### config.mk
export PLATFORM = ihp-sg13g2
export DESIGN_NAME = csh_req_seq_flat
export DESIGN_NICKNAME = d
export VERILOG_FILES = /design/src/rtl/csh_pkg.sv /design/src/rtl/csh_req_seq_if.sv /design/src/rtl/csh_timeout.sv /design/src/rtl/csh_req_seq.sv /design/src/flat_wrapper.sv
export SDC_FILE = /design/constraint.sdc
export NUM_CORES = 1
export LEC_CHECK = 0
export BUFFER_PORTS_ARGS = -buffer_cell sg13g2_buf_4
export CAP_MARGIN = 20
export CELL_PAD_IN_SITES_DETAIL_PLACEMENT = 0
export CELL_PAD_IN_SITES_GLOBAL_PLACEMENT = 1
export CORE_AREA = 18 18 86 89
export CTS_BUF_LIST = sg13g2_buf_8 sg13g2_buf_16
export DETAILED_ROUTE_END_ITERATION = 8
export DIE_AREA = 0 0 104 107
export PLACE_DENSITY = 0.82
export RECOVER_POWER = 25
export SYNTH_ARGS = -nofsm -noshare
export SYNTH_HDL_FRONTEND = slang
export SYNTH_SLANG_ARGS = --single-unit
export TNS_END_PERCENT = 5
### constraint.sdc
create_clock -name clk -period 3.3 [get_ports clk]
set_clock_uncertainty 0.15 [all_clocks]
set_input_delay 0.33 -clock clk [delete_from_list [all_inputs] [get_ports clk]]
set_output_delay 0.33 -clock clk [all_outputs]
set_load 0.005 [all_outputs]
### src/rtl/csh_pkg.sv
// rtl/csh_pkg.sv - shared state encoding and default sizing for the cache request sequencer
package csh_pkg;

  localparam int CSH_LINE_WORDS = 4;
  localparam int CSH_TIMEOUT    = 255;

  typedef enum logic [2:0] {
    IDLE,
    T0,
    RETRY,
    MISS,
    FILL,
    WREQ,
    WWAIT,
    RESP
  } cshState_t;

endpackage

### src/rtl/csh_req_seq_if.sv
// rtl/csh_req_seq_if.sv - MCL/EBOX request and memory handshake bundle for csh_req_seq
interface csh_req_seq_if import csh_pkg::*; #(
  parameter int LINE_WORDS = CSH_LINE_WORDS
);

  localparam int WC_W = $clog2(LINE_WORDS);

  logic            eboxReqIn;
  logic            reqWrite;
  logic            cacheHit;
  logic            pfEBOXHandle;
  logic            memAck;
  logic            memDone;
  logic            cshEBOXT0;
  logic            cshEBOXRetry;
  logic            mboxRespIn;
  logic            memReq;
  logic            memWrite;
  logic            cshWrEn;
  logic [WC_W-1:0] wordCnt;
  logic            nxm;
  logic            busy;

  // The sequencer is the slave: it answers EBOX requests and the memory handshake.
  modport slave (
    input  eboxReqIn, reqWrite, cacheHit, pfEBOXHandle, memAck, memDone,
    output cshEBOXT0, cshEBOXRetry, mboxRespIn, memReq, memWrite, cshWrEn,
           wordCnt, nxm, busy
  );

  modport master (
    output eboxReqIn, reqWrite, cacheHit, pfEBOXHandle, memAck, memDone,
    input  cshEBOXT0, cshEBOXRetry, mboxRespIn, memReq, memWrite, cshWrEn,
           wordCnt, nxm, busy
  );

endinterface

### src/rtl/csh_timeout.sv
// rtl/csh_timeout.sv - memory-response watchdog counting idle cycles while a transfer is outstanding
module csh_timeout import csh_pkg::*; #(
  parameter int TIMEOUT = CSH_TIMEOUT
) (
  input  logic clk,
  input  logic reset,
  input  logic run,
  input  logic clr,
  output logic expired
);

  localparam int CW = $clog2(TIMEOUT + 1);

  logic [CW-1:0] idleCnt;

  always_ff @(posedge clk) begin
    if (reset || !run || clr) begin
      idleCnt <= '0;
    end else begin
      idleCnt <= idleCnt + 1'b1;
    end
  end

  // Fires on the TIMEOUT-th consecutive idle cycle so the FSM leaves on that edge.
  assign expired = run && !clr && (idleCnt == CW'(TIMEOUT - 1));

endmodule

### src/rtl/csh_req_seq.sv
// rtl/csh_req_seq.sv - cache request sequencer: T0 lookup, page-fail retry, line refill, write-through, NXM watchdog
module csh_req_seq import csh_pkg::*; #(
  parameter int LINE_WORDS = CSH_LINE_WORDS,
  parameter int TIMEOUT    = CSH_TIMEOUT
) (
  input logic          clk,
  input logic          reset,
  csh_req_seq_if.slave bus
);

  localparam int              WC_W      = $clog2(LINE_WORDS);
  localparam logic [WC_W-1:0] LAST_WORD = WC_W'(LINE_WORDS - 1);

  cshState_t       state;
  logic            hitQ;
  logic            wdRun;
  logic            wdClr;
  logic            expired;
  logic            t0Q;
  logic            retryQ;
  logic            respQ;
  logic            memReqQ;
  logic            memWriteQ;
  logic            wrEnQ;
  logic            nxmQ;
  logic            busyQ;
  logic [WC_W-1:0] wordCntQ;

  assign wdRun = state inside {MISS, FILL, WREQ, WWAIT};
  // Only the handshake that is meaningful in the current state counts as progress.
  assign wdClr = ((state == MISS || state == WREQ) && bus.memAck) ||
                 ((state == FILL || state == WWAIT) && bus.memDone);

  csh_timeout #(.TIMEOUT(TIMEOUT)) uWatchdog (
    .clk     (clk),
    .reset   (reset),
    .run     (wdRun),
    .clr     (wdClr),
    .expired (expired)
  );

  always_ff @(posedge clk) begin
    if (reset) begin
      state     <= IDLE;
      hitQ      <= 1'b0;
      t0Q       <= 1'b0;
      retryQ    <= 1'b0;
      respQ     <= 1'b0;
      memReqQ   <= 1'b0;
      memWriteQ <= 1'b0;
      wrEnQ     <= 1'b0;
      nxmQ      <= 1'b0;
      busyQ     <= 1'b0;
      wordCntQ  <= '0;
    end else begin
      t0Q    <= 1'b0;
      retryQ <= 1'b0;
      respQ  <= 1'b0;
      wrEnQ  <= 1'b0;
      nxmQ   <= 1'b0;
      unique case (state)
        IDLE: begin
          if (bus.eboxReqIn) begin
            state <= T0;
            t0Q   <= 1'b1;
            busyQ <= 1'b1;
          end
        end
        T0: begin
          hitQ <= bus.cacheHit;
          if (bus.pfEBOXHandle) begin
            state  <= RETRY;
            retryQ <= 1'b1;
          end else if (bus.reqWrite) begin
            state     <= WREQ;
            memReqQ   <= 1'b1;
            memWriteQ <= 1'b1;
          end else if (bus.cacheHit) begin
            state <= RESP;
            respQ <= 1'b1;
          end else begin
            state   <= MISS;
            memReqQ <= 1'b1;
          end
        end
        RETRY, RESP: begin
          state <= IDLE;
          busyQ <= 1'b0;
        end
        MISS, WREQ: begin
          // A memDone arriving with memAck here is deliberately not consumed.
          if (bus.memAck) begin
            state     <= (state == MISS) ? FILL : WWAIT;
            memReqQ   <= 1'b0;
            memWriteQ <= 1'b0;
            wordCntQ  <= '0;
          end
        end
        FILL: begin
          if (bus.memDone) begin
            wrEnQ    <= 1'b1;
            wordCntQ <= wordCntQ + 1'b1;
            if (wordCntQ == LAST_WORD) begin
              state <= RESP;
              respQ <= 1'b1;
            end
          end
        end
        WWAIT: begin
          if (bus.memDone) begin
            wrEnQ <= hitQ;
            state <= RESP;
            respQ <= 1'b1;
          end
        end
        default: state <= IDLE;
      endcase
      if (expired) begin
        state     <= RESP;
        respQ     <= 1'b1;
        nxmQ      <= 1'b1;
        memReqQ   <= 1'b0;
        memWriteQ <= 1'b0;
      end
    end
  end

  assign bus.cshEBOXT0    = t0Q;
  assign bus.cshEBOXRetry = retryQ;
  assign bus.mboxRespIn   = respQ;
  assign bus.memReq       = memReqQ;
  assign bus.memWrite     = memWriteQ;
  assign bus.cshWrEn      = wrEnQ;
  assign bus.wordCnt      = wordCntQ;
  assign bus.nxm          = nxmQ;
  assign bus.busy         = busyQ;

endmodule
### src/flat_wrapper.sv
// flat-port wrapper written by rule: the top's interface ports become plain ports
module csh_req_seq_flat import csh_pkg::*;
#(
  parameter int LINE_WORDS = CSH_LINE_WORDS,
  parameter int TIMEOUT    = CSH_TIMEOUT
)
  (clk, reset, bus_eboxReqIn, bus_reqWrite, bus_cacheHit, bus_pfEBOXHandle, bus_memAck, bus_memDone, bus_cshEBOXT0, bus_cshEBOXRetry, bus_mboxRespIn, bus_memReq, bus_memWrite, bus_cshWrEn, bus_wordCnt, bus_nxm, bus_busy);
  csh_req_seq_if #(.LINE_WORDS(LINE_WORDS)) bus_i ();
  input logic clk;
  input logic reset;
  input wire logic [$bits(bus_i.eboxReqIn)-1:0] bus_eboxReqIn;
  input wire logic [$bits(bus_i.reqWrite)-1:0] bus_reqWrite;
  input wire logic [$bits(bus_i.cacheHit)-1:0] bus_cacheHit;
  input wire logic [$bits(bus_i.pfEBOXHandle)-1:0] bus_pfEBOXHandle;
  input wire logic [$bits(bus_i.memAck)-1:0] bus_memAck;
  input wire logic [$bits(bus_i.memDone)-1:0] bus_memDone;
  output wire logic [$bits(bus_i.cshEBOXT0)-1:0] bus_cshEBOXT0;
  output wire logic [$bits(bus_i.cshEBOXRetry)-1:0] bus_cshEBOXRetry;
  output wire logic [$bits(bus_i.mboxRespIn)-1:0] bus_mboxRespIn;
  output wire logic [$bits(bus_i.memReq)-1:0] bus_memReq;
  output wire logic [$bits(bus_i.memWrite)-1:0] bus_memWrite;
  output wire logic [$bits(bus_i.cshWrEn)-1:0] bus_cshWrEn;
  output wire logic [$bits(bus_i.wordCnt)-1:0] bus_wordCnt;
  output wire logic [$bits(bus_i.nxm)-1:0] bus_nxm;
  output wire logic [$bits(bus_i.busy)-1:0] bus_busy;
  assign bus_i.eboxReqIn = bus_eboxReqIn;
  assign bus_i.reqWrite = bus_reqWrite;
  assign bus_i.cacheHit = bus_cacheHit;
  assign bus_i.pfEBOXHandle = bus_pfEBOXHandle;
  assign bus_i.memAck = bus_memAck;
  assign bus_i.memDone = bus_memDone;
  assign bus_cshEBOXT0 = bus_i.cshEBOXT0;
  assign bus_cshEBOXRetry = bus_i.cshEBOXRetry;
  assign bus_mboxRespIn = bus_i.mboxRespIn;
  assign bus_memReq = bus_i.memReq;
  assign bus_memWrite = bus_i.memWrite;
  assign bus_cshWrEn = bus_i.cshWrEn;
  assign bus_wordCnt = bus_i.wordCnt;
  assign bus_nxm = bus_i.nxm;
  assign bus_busy = bus_i.busy;
  csh_req_seq #(.LINE_WORDS(LINE_WORDS), .TIMEOUT(TIMEOUT)) u_core (.clk(clk), .reset(reset), .bus(bus_i));
endmodule
# --- Word-level counts from Yosys, hierarchy flattened ---
# Cells that the tools add are included.
word_totals:
  regBits: 22
  input_bits: 8
  out_inout_bits: 10
  word_cells: 99
classes:
  add_sub_neg: 2
  eq_ne: 20
  mux: 37
  bitwise_logic: 2
  n_reduce_logical: 26
op_table:
  columns: ["cell", "count"]
  rows:
  - ["$mux W3", 9]
  - ["$mux W1", 18]
  - ["$pmux W3 S6", 1]
  - ["$ne A3 B2 Y1 const B", 5]
  - ["$eq A3 B3 Y1 const B", 4]
  - ["$ne A2 B2 Y1 const B", 5]
  - ["$reduce_or A2 Y1", 5]
  - ["$add A8 B1 Y8 const B", 1]
  - ["$eq A8 B8 Y1 const B", 1]
  - ["$pmux W1 S2", 4]
  - ["$reduce_and A4 Y1", 2]
  - ["$eq A3 B2 Y1 const B", 2]
  - ["$mux W2", 3]
  - ["$reduce_bool A2 Y1", 3]
  - ["$logic_or A1 B1 Y1", 5]
  - ["$reduce_and A5 Y1", 1]
  - ["$logic_and A1 B1 Y1", 4]
  - ["$pmux W2 S2", 1]
  - ["$reduce_bool A4 Y1", 1]
  - ["$eq A3 B1 Y1 const B", 1]
  - ["$logic_not A3 Y1", 1]
  - ["$ne A3 B3 Y1 const B", 1]
  - ["$pmux W1 S3", 1]
  - ["$reduce_and A3 Y1", 1]
  - ["5 further kinds", 7]

# --- Longest topological paths before layout ---
# Gate-level depths: netlist of the first run.
logic_depth:
  depth_word: 9
  mapped_depth: 6
  mapped_depth_nobuf: 5

# --- By module ---
# Synthesis of the first run repeated with hierarchy kept, for this count alone.
hier_totals:
  cells_unflattened: 140
  area_unflattened_um2: 2222.6
modules_own_cells:
  columns: ["mod", "instances", "cells_each", "area_per_inst_um2"]
  rows:
  - ["csh_req_seq", 1, 99, 1513.2]
  - ["csh_timeout", 1, 41, 709.4]

# --- Worst setup path after synthesis of the first run ---
# OpenSTA, ideal clock, no wires.
synth_path:
  path_kind: "input port to flip-flop"
  startpoint: "input bus_memAck"
  endpoint: "register u_core.state[1]"
  setup_time_ns: 0.138
  arrival_ns: 0.890
  t_required_ns: 3.012
  slack_ns: 2.122
  stages: 5
  path_buffers: 0
  cell_sequence: "nor2b_2 -> nand3_1 -> a21o_1 -> nor2b_2 -> a221oi_1"
synth_via:
  elab_chain_cells: 7
  elab_cells_between_ends: 12
  cone_classes: "5 x eq/ne; 1 x mux; 6 x reduce/logical"
synth_rtl:
  columns: ["item", "line_no", "rtl"]
  rows:
  - ["start, declared", "flat_wrapper.sv:15", "input wire logic [$bits(bus_i.memAck)-1:0] bus_memAck;"]
  - ["$logic_and A1 B1 Y1", "csh_req_seq.sv:31", "assign wdClr = ((state == MISS || state == WREQ) && bus.memAck) ||"]
  - ["$logic_or A1 B1 Y1", "csh_req_seq.sv:31", null]
  - ["$logic_not A1 Y1", "csh_timeout.sv:25", "assign expired = run && !clr && (idleCnt == CW'(TIMEOUT - 1));"]
  - ["$logic_and A1 B1 Y1 (2 in series)", "csh_timeout.sv:25", null]
  - ["$ne A3 B2 Y1 (no line)", null, null]
  - ["$reduce_and A5 Y1 (no line)", null, null]
  - ["end signal, assigned", "csh_req_seq.sv:93", "state <= (state == MISS) ? FILL : WWAIT;"]
  - ["end, declared", "csh_req_seq.sv:14", "cshState_t state;"]
# Several ways; a longest one is shown, not always the timed one.
# A chain may end at the register's enable or synchronous reset.

# --- Final worst setup path of the first run ---
layout_path:
  startpoint: "register u_core.state[0]"
  endpoint: "register u_core.state[0]"
layout_via:
  elab_chain_cells: 9
  elab_cells_between_ends: 27
  cone_classes: "12 x eq/ne; 2 x mux; 13 x reduce/logical"
layout_rtl:
  columns: ["item", "line_no"]
  rows:
  - ["$eq A3 B2 Y1, or another cell as far along", "csh_req_seq.sv:29, csh_req_seq.sv:31, csh_req_seq.sv:61"]
  - ["$logic_or A1 B1 Y1 (on tied branches)", "csh_req_seq.sv:31, csh_req_seq.sv:32"]
  - ["$logic_and A1 B1 Y1 (on tied branches)", "csh_req_seq.sv:31, csh_req_seq.sv:32"]
  - ["$logic_or A1 B1 Y1", "csh_req_seq.sv:31"]
  - ["$logic_not A1 Y1", "csh_timeout.sv:25"]
  - ["$logic_and A1 B1 Y1 (2 in series)", "csh_timeout.sv:25"]
  - ["$ne A3 B2 Y1 (no line)", null]
  - ["$reduce_and A5 Y1 (no line)", null]
# Several ways; a longest one is shown, not always the timed one.

==> impl_results.md, run 1 <==
* Status: finished clean
* Vias in the first global route at ~940
* Post-Syn Area at 2114 sq um
* Slew HR at approximately nine tenths
* Post-DR vias/cell at about 5.4
* Pleak at between 0.1 and 0.15 uW
* FP Rows at 18
* Metal3 Wirelength at about 1400 um
* Most common flop cell mapped by yosys: dfrbpq_1
* Max IR drop VDD at 1.530 mV
* Total global-route track usage at about 4.9%
* Initial Util at a little under half
* DR vias at about 950
* Resized Gates After CTS at 0
* Wirelength, routed at 3495 um
* Most frequent cells in the layout: dfrbpq_1, tiehi, nor2_1, nand2_1
* Worst-Skew Late Latency at roughly 0.14 ns
* Total power at 784.8 uW
* Yosys warning count at 1
* Crit path launch type: register
* Maxcap violations at 0
* Syn avg cell area at 16.14 sq um
* Worst setup path class: register to register
* First-pass GRT wire length at between 5000 and 6000 um
* Setup_tns at 0 ns
* CTS Sinks at 22
* Crit-path max FO at 8
* FMAX at between 600 and 700 MHz
* Top-area cell type share of the netlist area at between 50% and 60%
* H-tree Lvls at 2
* WP data required at 3.13 ns
* R2R setup slack at 1.82 ns
* Root Driver: buf_8
* Core region area at roughly 4600 sq um
* Clock transition at path regs at around 0.030 ns
* Drt wl/cell at 19.86 um
* Seq/Total Area, Yosys at 50.99%
* Fin nets at 184
* TritonCTS clock tree: built
* Worst Setup End Kind: register
* Metal2 Wirelength at between 2000 and 2500 um
* Filler cells at ~270
* Dpl hpwl at 2636 um
* Area of the die at between 10000 and 15000 sq um
* Die Wd at ~100 um
* Placer Congestion at between 0.4 and 0.5
* Area grow syn2layout at 23.09%
* Post-Syn Instances at 131
* Post-layout util at a little under three fifths
* Bufs on Longest Clock Path at 2
* Die H at between 100 and 150 um
* Min-delay worst type: register to register
* CTS buffer count at 5
* Total congestion overflow at 0
* Top routing layer used: Metal4
* Iter 0 DRT Violations at between 100 and 150
* Measured slew at the worst slew-check pin at just under 0.3 ns
* IO Port Bufs at 17
* Yosys cell types at 26
* Metal4 WL post-DR at ~83 um
* N_taps at 0
* Final period utilization at roughly 45%
* RSZ-0062 raised after global routing: false
* Post-DRT Antenna Nets at 0
* Final Hold Viols at 0
* Antenna diodes at 0
* Post-CTS Setup Inserts at 0
* Max-fanout violation count at 0
* Initial antenna violation count at 0
* Hold buffers post-CTS at 0
* Worst EP arrival at approximately 1.3 ns
* Post-layout min period at 1.482 ns
* Maximum number of pins on one net before global-route repair at 9
* DRC Markers at 0
* Final setup fails at 0
* #FFs+latches synth at 22
* Pwr dens at a little over 300 nW/um^2
* Drt pass-1 iters at 4
* Final Max Slew Viols at 0
* IO Pins at 18
* Yosys top cell by area: dfrbpq_1
* Share of cells above drive strength 1 at 9.659%
* Top cells by area, synth: dfrbpq_1, nor2_1, nand2_1
## layout make-up
type / count / area (sq um) / area share [%]
Multi-Input combinational cell: 95 / 909.0 / 34.94
Clock buffer: 5 / 117.9 / 4.533
Inverter: 8 / 43.55 / 1.674
Timing Repair Buffer: 22 / 283.0 / 10.88
Tie cell: 22 / 159.7 / 6.137
Clock inverter: 2 / 10.89 / 0.4184
Sequential cell: 22 / 1078 / 41.42
## metal layers
| layer | global-route usage (%) | vias to the layer above |
|---|---|---|
| Metal5 | 0 | - |
| Metal4 | 0 | 0 |
| Metal3 | 6.930 | 17 |
| Metal2 | 13.59 | 407 |
| Metal1 | - | 530 |
## cell families (layout without fill, tap and decap cells)
group,count (synthesis),after routing,share of synthesized area [%]
and+or+nand+nor,61,61,24.81
AOI/OAI and AO/OA,25,25,11.84
DFF,22,22,50.99
buffers and inverters,13,37,5.665
xor gates and xnor gates,8,8,5.494
other,1,22,0.3434
muxes,1,1,0.8584
## per-stage QoR
step	hold slack, ns	setup slack [ns]	cells	area [sq um]
CTS	0.1402	1.829	176	2602
global placement	0.1270	1.889	169	2473
floorplan	0.1193	2.122	152	2266
finish	0.1315	1.818	176	2602
global route	0.1483	1.717	176	2602
detailed placement	0.1314	1.869	169	2473
## worst max-delay path: stages (launching register included)
cell and delay, ns:
dfrbpq_1 0.20, buf_1 0.18, nor2b_2 0.17, nand3_1 0.16
a21o_1 0.19, nor2b_2 0.12, a221oi_1 0.16
## worst paths after layout
path	from	to	cells past startpoint
hold reg to reg	u_core.bus.memWrite	u_core.bus.memWrite	2
setup reg to reg	u_core.state[0]	u_core.state[0]	6
setup / recovery	u_core.state[0]	u_core.state[0]	6
hold / removal	u_core.bus.memWrite	u_core.bus.memWrite	2
## cells in the mapped netlist (2+ instances only)
| master | instances |
|---|---|
| dfrbpq_1 | 22 |
| nor4_1 | 2 |
| inv_1 | 8 |
| a221oi_1 | 2 |
| buf_1 | 2 |
| o21ai_1 | 10 |
| nor2b_1 | 6 |
| nor2_1 | 20 |
| nand2_1 | 13 |
| xnor2_1 | 4 |
| nand4_1 | 4 |
| nand3_1 | 9 |
| buf_8 | 2 |
| a21oi_1 | 9 |
| xor2_1 | 4 |
| a21o_1 | 3 |
| nor2b_2 | 2 |
## flip-flops by register name (all words and copies together) (netlist names)
name / flops
u_core.uWatchdog.idleCnt: 8
u_core.state: 3
u_core.bus.wordCnt: 2
u_core.bus.busy: 1
u_core.bus.cshEBOXRetry: 1
u_core.bus.cshEBOXT0: 1
u_core.bus.cshWrEn: 1
u_core.bus.mboxRespIn: 1
u_core.bus.memReq: 1
u_core.bus.memWrite: 1
u_core.bus.nxm: 1
u_core.hitQ: 1
## report_power, final
group	switching (uW)	internal, uW	total, uW
registers	17.9	414	432
clock network	65.7	113	179
logic	99.9	74.0	174
total	183	601	785
(Power assumes the default switching activity.)
==> run 2: changes to the inputs <==
ABC_AREA = 1   (was unset)
CORE_AREA = 18 18 105 87   (was 18 18 86 89)
DIE_AREA = 0 0 123 105   (was 0 0 104 107)
PLACE_DENSITY = 0.72   (was 0.82)
clock period = 1.2 ns   (was 3.3 ns; I/O delays follow)
==> run 2 against run 1 <==
Net effect: the flow now finishes with violations (negative setup slack); global-route usage decreased by 0.060 points; register-to-register slack got worse by 1.9 ns; fmax increased by 20%; sequential power increased to 2.8 times the previous value; final area increased by 15%.
==> impl_results.md, run 2 <==
* Max IR drop VDD at around 6.8 mV
* Final setup fails at 5
* Total power at roughly 2500 uW
* Fin nets at roughly 240
* Total global-route track usage at a little under 5%
* Area of the die at 12920 sq um
* N_taps at 0
* DR vias at approximately 1.1k
* Critical-path cell list: nand2_1 > nand2_1 > nand3_1 > nand3_1 > buf_4 > nand2_2 > nand2_2 > nand2_2 > nor2b_2
* Worst-Skew Late Latency at 0.14 ns
* Syn avg cell area at between 10 and 15 sq um
* Initial Util at between 30% and 40%
* XOR/XNOR Fraction of Synth Area at 0%
* Final Hold Viols at 0
* Setup slack at placement at -0.08000 ns
* Mux cell area share after synthesis at 0%
* Post-layout util at 50.93%
* Slowest CP cell: dfrbpq_2
* Pleak at about 0.19 uW
* Vias in the first global route at between 1k and 1.5k
* Worst setup path class: register to register
* Total congestion overflow at 0
* Post-layout min period at about 1.2 ns
* Most common flop cell mapped by yosys: dfrbpq_1
* CP Capture Point: u_core.state[1]
* Area grow syn2layout at 39.71%
* Most frequent CP cell: nand2_2
* Yosys cell types at 22
* Status: finished with violations
* Yosys warning count at 1
* Iter 0 DRT Violations at 33
* Core region area at 5879 sq um
* Post-Syn Instances at about 150
* RR Endpoint: u_core.state[1]
* Reg with most FFs: u_core.uWatchdog.idleCnt
* #FFs+latches synth at 22
* Filler cells at 370
* Worst Setup End Kind: register
* Crit path launch type: register
* Pwr dens at between 800 and 900 nW/um^2
* Leading cell type in the layout, fill and taps excluded: buf_1
* Min-delay worst type: primary input to register
* Reg2Reg Depth at 9
* Share of cells above drive strength 1 at 17.83%
* Die H at 105 um
* First-pass GRT wire length at 6890 um
* CTS buffer count at 5
* Top cells by area, synth: dfrbpq_1, nand2_1, nor2_1
* Post-Syn Area at ~2100 sq um
* FMAX at roughly 810 MHz
* DRC Markers at 0
* Clock transition at path regs at 0.03 ns
* Final Max Slew Viols at 0
* Drt pass-1 iters at 4
* Worst EP arrival at about 1.1 ns
* Post-DRT Antenna Nets at 0
* TritonCTS clock tree: built
* Simple-Gate Fraction of Synth Area at between 30% and 40%
* Top-area cell type share of the netlist area at roughly 50%
* Die Wd at approximately 120 um
* Max-fanout violation count at 0
* CTS Sinks at 22
* Worst path bufs/invs at 1
* Final period utilization at 102.8%
* Yosys top cell by area: dfrbpq_1
* Seq/Total Area, Yosys at 50.30%
* RSZ-0062 raised after global routing: true
* FP Rows at 18
* Dpl hpwl at 3111 um
* Root Driver: buf_8
* Levels on crit path at 9
* Antenna diodes at 0
* Most instantiated cells after synthesis: nand2_1, dfrbpq_1, nor2_1
* Placer Congestion at about 0.47
* Bufs on Longest Clock Path at 2
* R2r startpoint: u_core.state[0]
* Top-count cell post-synth: nand2_1
* R2R setup slack at -0.03 ns
* Initial antenna violation count at 0
* CP max stage delay at ~0.22 ns
* IO Pins at 18
* Maximum number of pins on one net before global-route repair at 9
* CP startpoint: u_core.state[0]
* Final setup margin at -0.03307 ns
* Measured slew at the worst slew-check pin at ~0.19 ns
* Max FFs per register at 8
* Wirelength, routed at between 4000 and 5000 um
* WP data required at 1.08 ns
* Drt wl/cell at 17.73 um
* Compound-cell area share of the yosys netlist at under 10%
* Post-DR vias/cell at roughly 4.9
* IO Port Bufs at 17
* Failing checks: negative setup slack
* Maxcap violations at 0
* Combinational family with the most area after synthesis: simple AND/OR/NAND/NOR gates
* Most frequent cells in the layout: buf_1, nand2_1, tiehi, dfrbpq_1, nor2_1
* Slew HR at 92.56%
* Crit-path max FO at 7
* H-tree Lvls at 2
* CP delay by family, top: simple AND/OR/NAND/NOR gates
[run 2: cell count changes in the layout (fill, tap and decap cells not counted), moves of 4 or more]
cell and delta:
buf_1 +27, inv_1 +5, xor2_1 -4, xnor2_1 -4, nor3_1 +11, nand2_1 +10
nand2_2 +8, buf_4 +6, dlygate4sd2_1 -4
[run 2: per-stage QoR]
stage	hold WS (ns)	instances	area, sq um	TNS (ns)
detailed placement	0.1277	216	2762	-0.3731
floorplan	0.02272	170	2295	0
finish	0.01717	230	2994	-0.1134
CTS	0.01334	229	2972	-0.03259
global placement	0.1211	216	2762	-0.2199
global route	0.02188	230	2994	-1.002
[run 2: how the worst min path moves through the flow]
stage | from | to | slack (ns) | depth (start not counted)
after floorplan | reset | u_core.bus.mboxRespIn | 0.02 | 1
after global placement | u_core.uWatchdog.idleCnt[0] | u_core.uWatchdog.idleCnt[0] | 0.12 | 1
after detailed placement | u_core.uWatchdog.idleCnt[0] | u_core.uWatchdog.idleCnt[0] | 0.13 | 1
after CTS | bus_cacheHit | u_core.hitQ | 0.01 | 3
after global routing | bus_cacheHit | u_core.hitQ | 0.02 | 3
final | bus_cacheHit | u_core.hitQ | 0.02 | 3
[run 2: cell type report]
type / instances / area (sq um) / share of cell area [%]
Clock inverter: 2 / 10.89 / 0.3636
Multi-Input combinational cell: 107 / 941.7 / 31.45
Timing Repair Buffer: 55 / 566.1 / 18.91
Inverter: 17 / 114.3 / 3.818
Tie cell: 22 / 159.7 / 5.333
Sequential cell: 22 / 1083 / 36.18
Clock buffer: 5 / 117.9 / 3.939
[run 2: power by group]
part	switching [uW]	total, uW	internal, uW
clock	190	502	312
combinational	374	728	353
sequential	65.4	1230	1160
[run 2: worst register-to-register path, delay by kind of cell, from the launching register on]
family,cells,stage delay [ns]
buffers and inverters,1,0.13
flip-flops,1,0.22
AND/OR/NAND/NOR,8,0.64
[run 2: cell families (layout without fill, tap and decap cells)]
| kind of cell | count (synthesis) | in the layout |
|---|---|---|
| AO/OA/AOI/OAI | 20 | 20 |
| buffers and inverters | 19 | 79 |
| flip-flops | 22 | 22 |
| other | 1 | 22 |
| AND/OR/NAND/NOR | 87 | 87 |
[run 2: repair_timing]
item                                   in CTS  in global routing
endpoints found under the hold margin       5                  0
gates resized for setup                     4                  3
setup buffers                               3                  1
pin swaps                                   2                  0
hold buffers                                3                  0
setup endpoints to repair                   7                 15
[run 2: metal layers]
metal | track usage [%] | vias up | share of wire (%) | wire, um
Metal1 | - | 643 | - | -
Metal4 | 0 | 0 | 0.86 | 35
Metal2 | 12.11 | 484 | 53 | 2179
Metal3 | 7.792 | 6 | 46 | 1863
Metal5 | 0 | - | 0 | 0
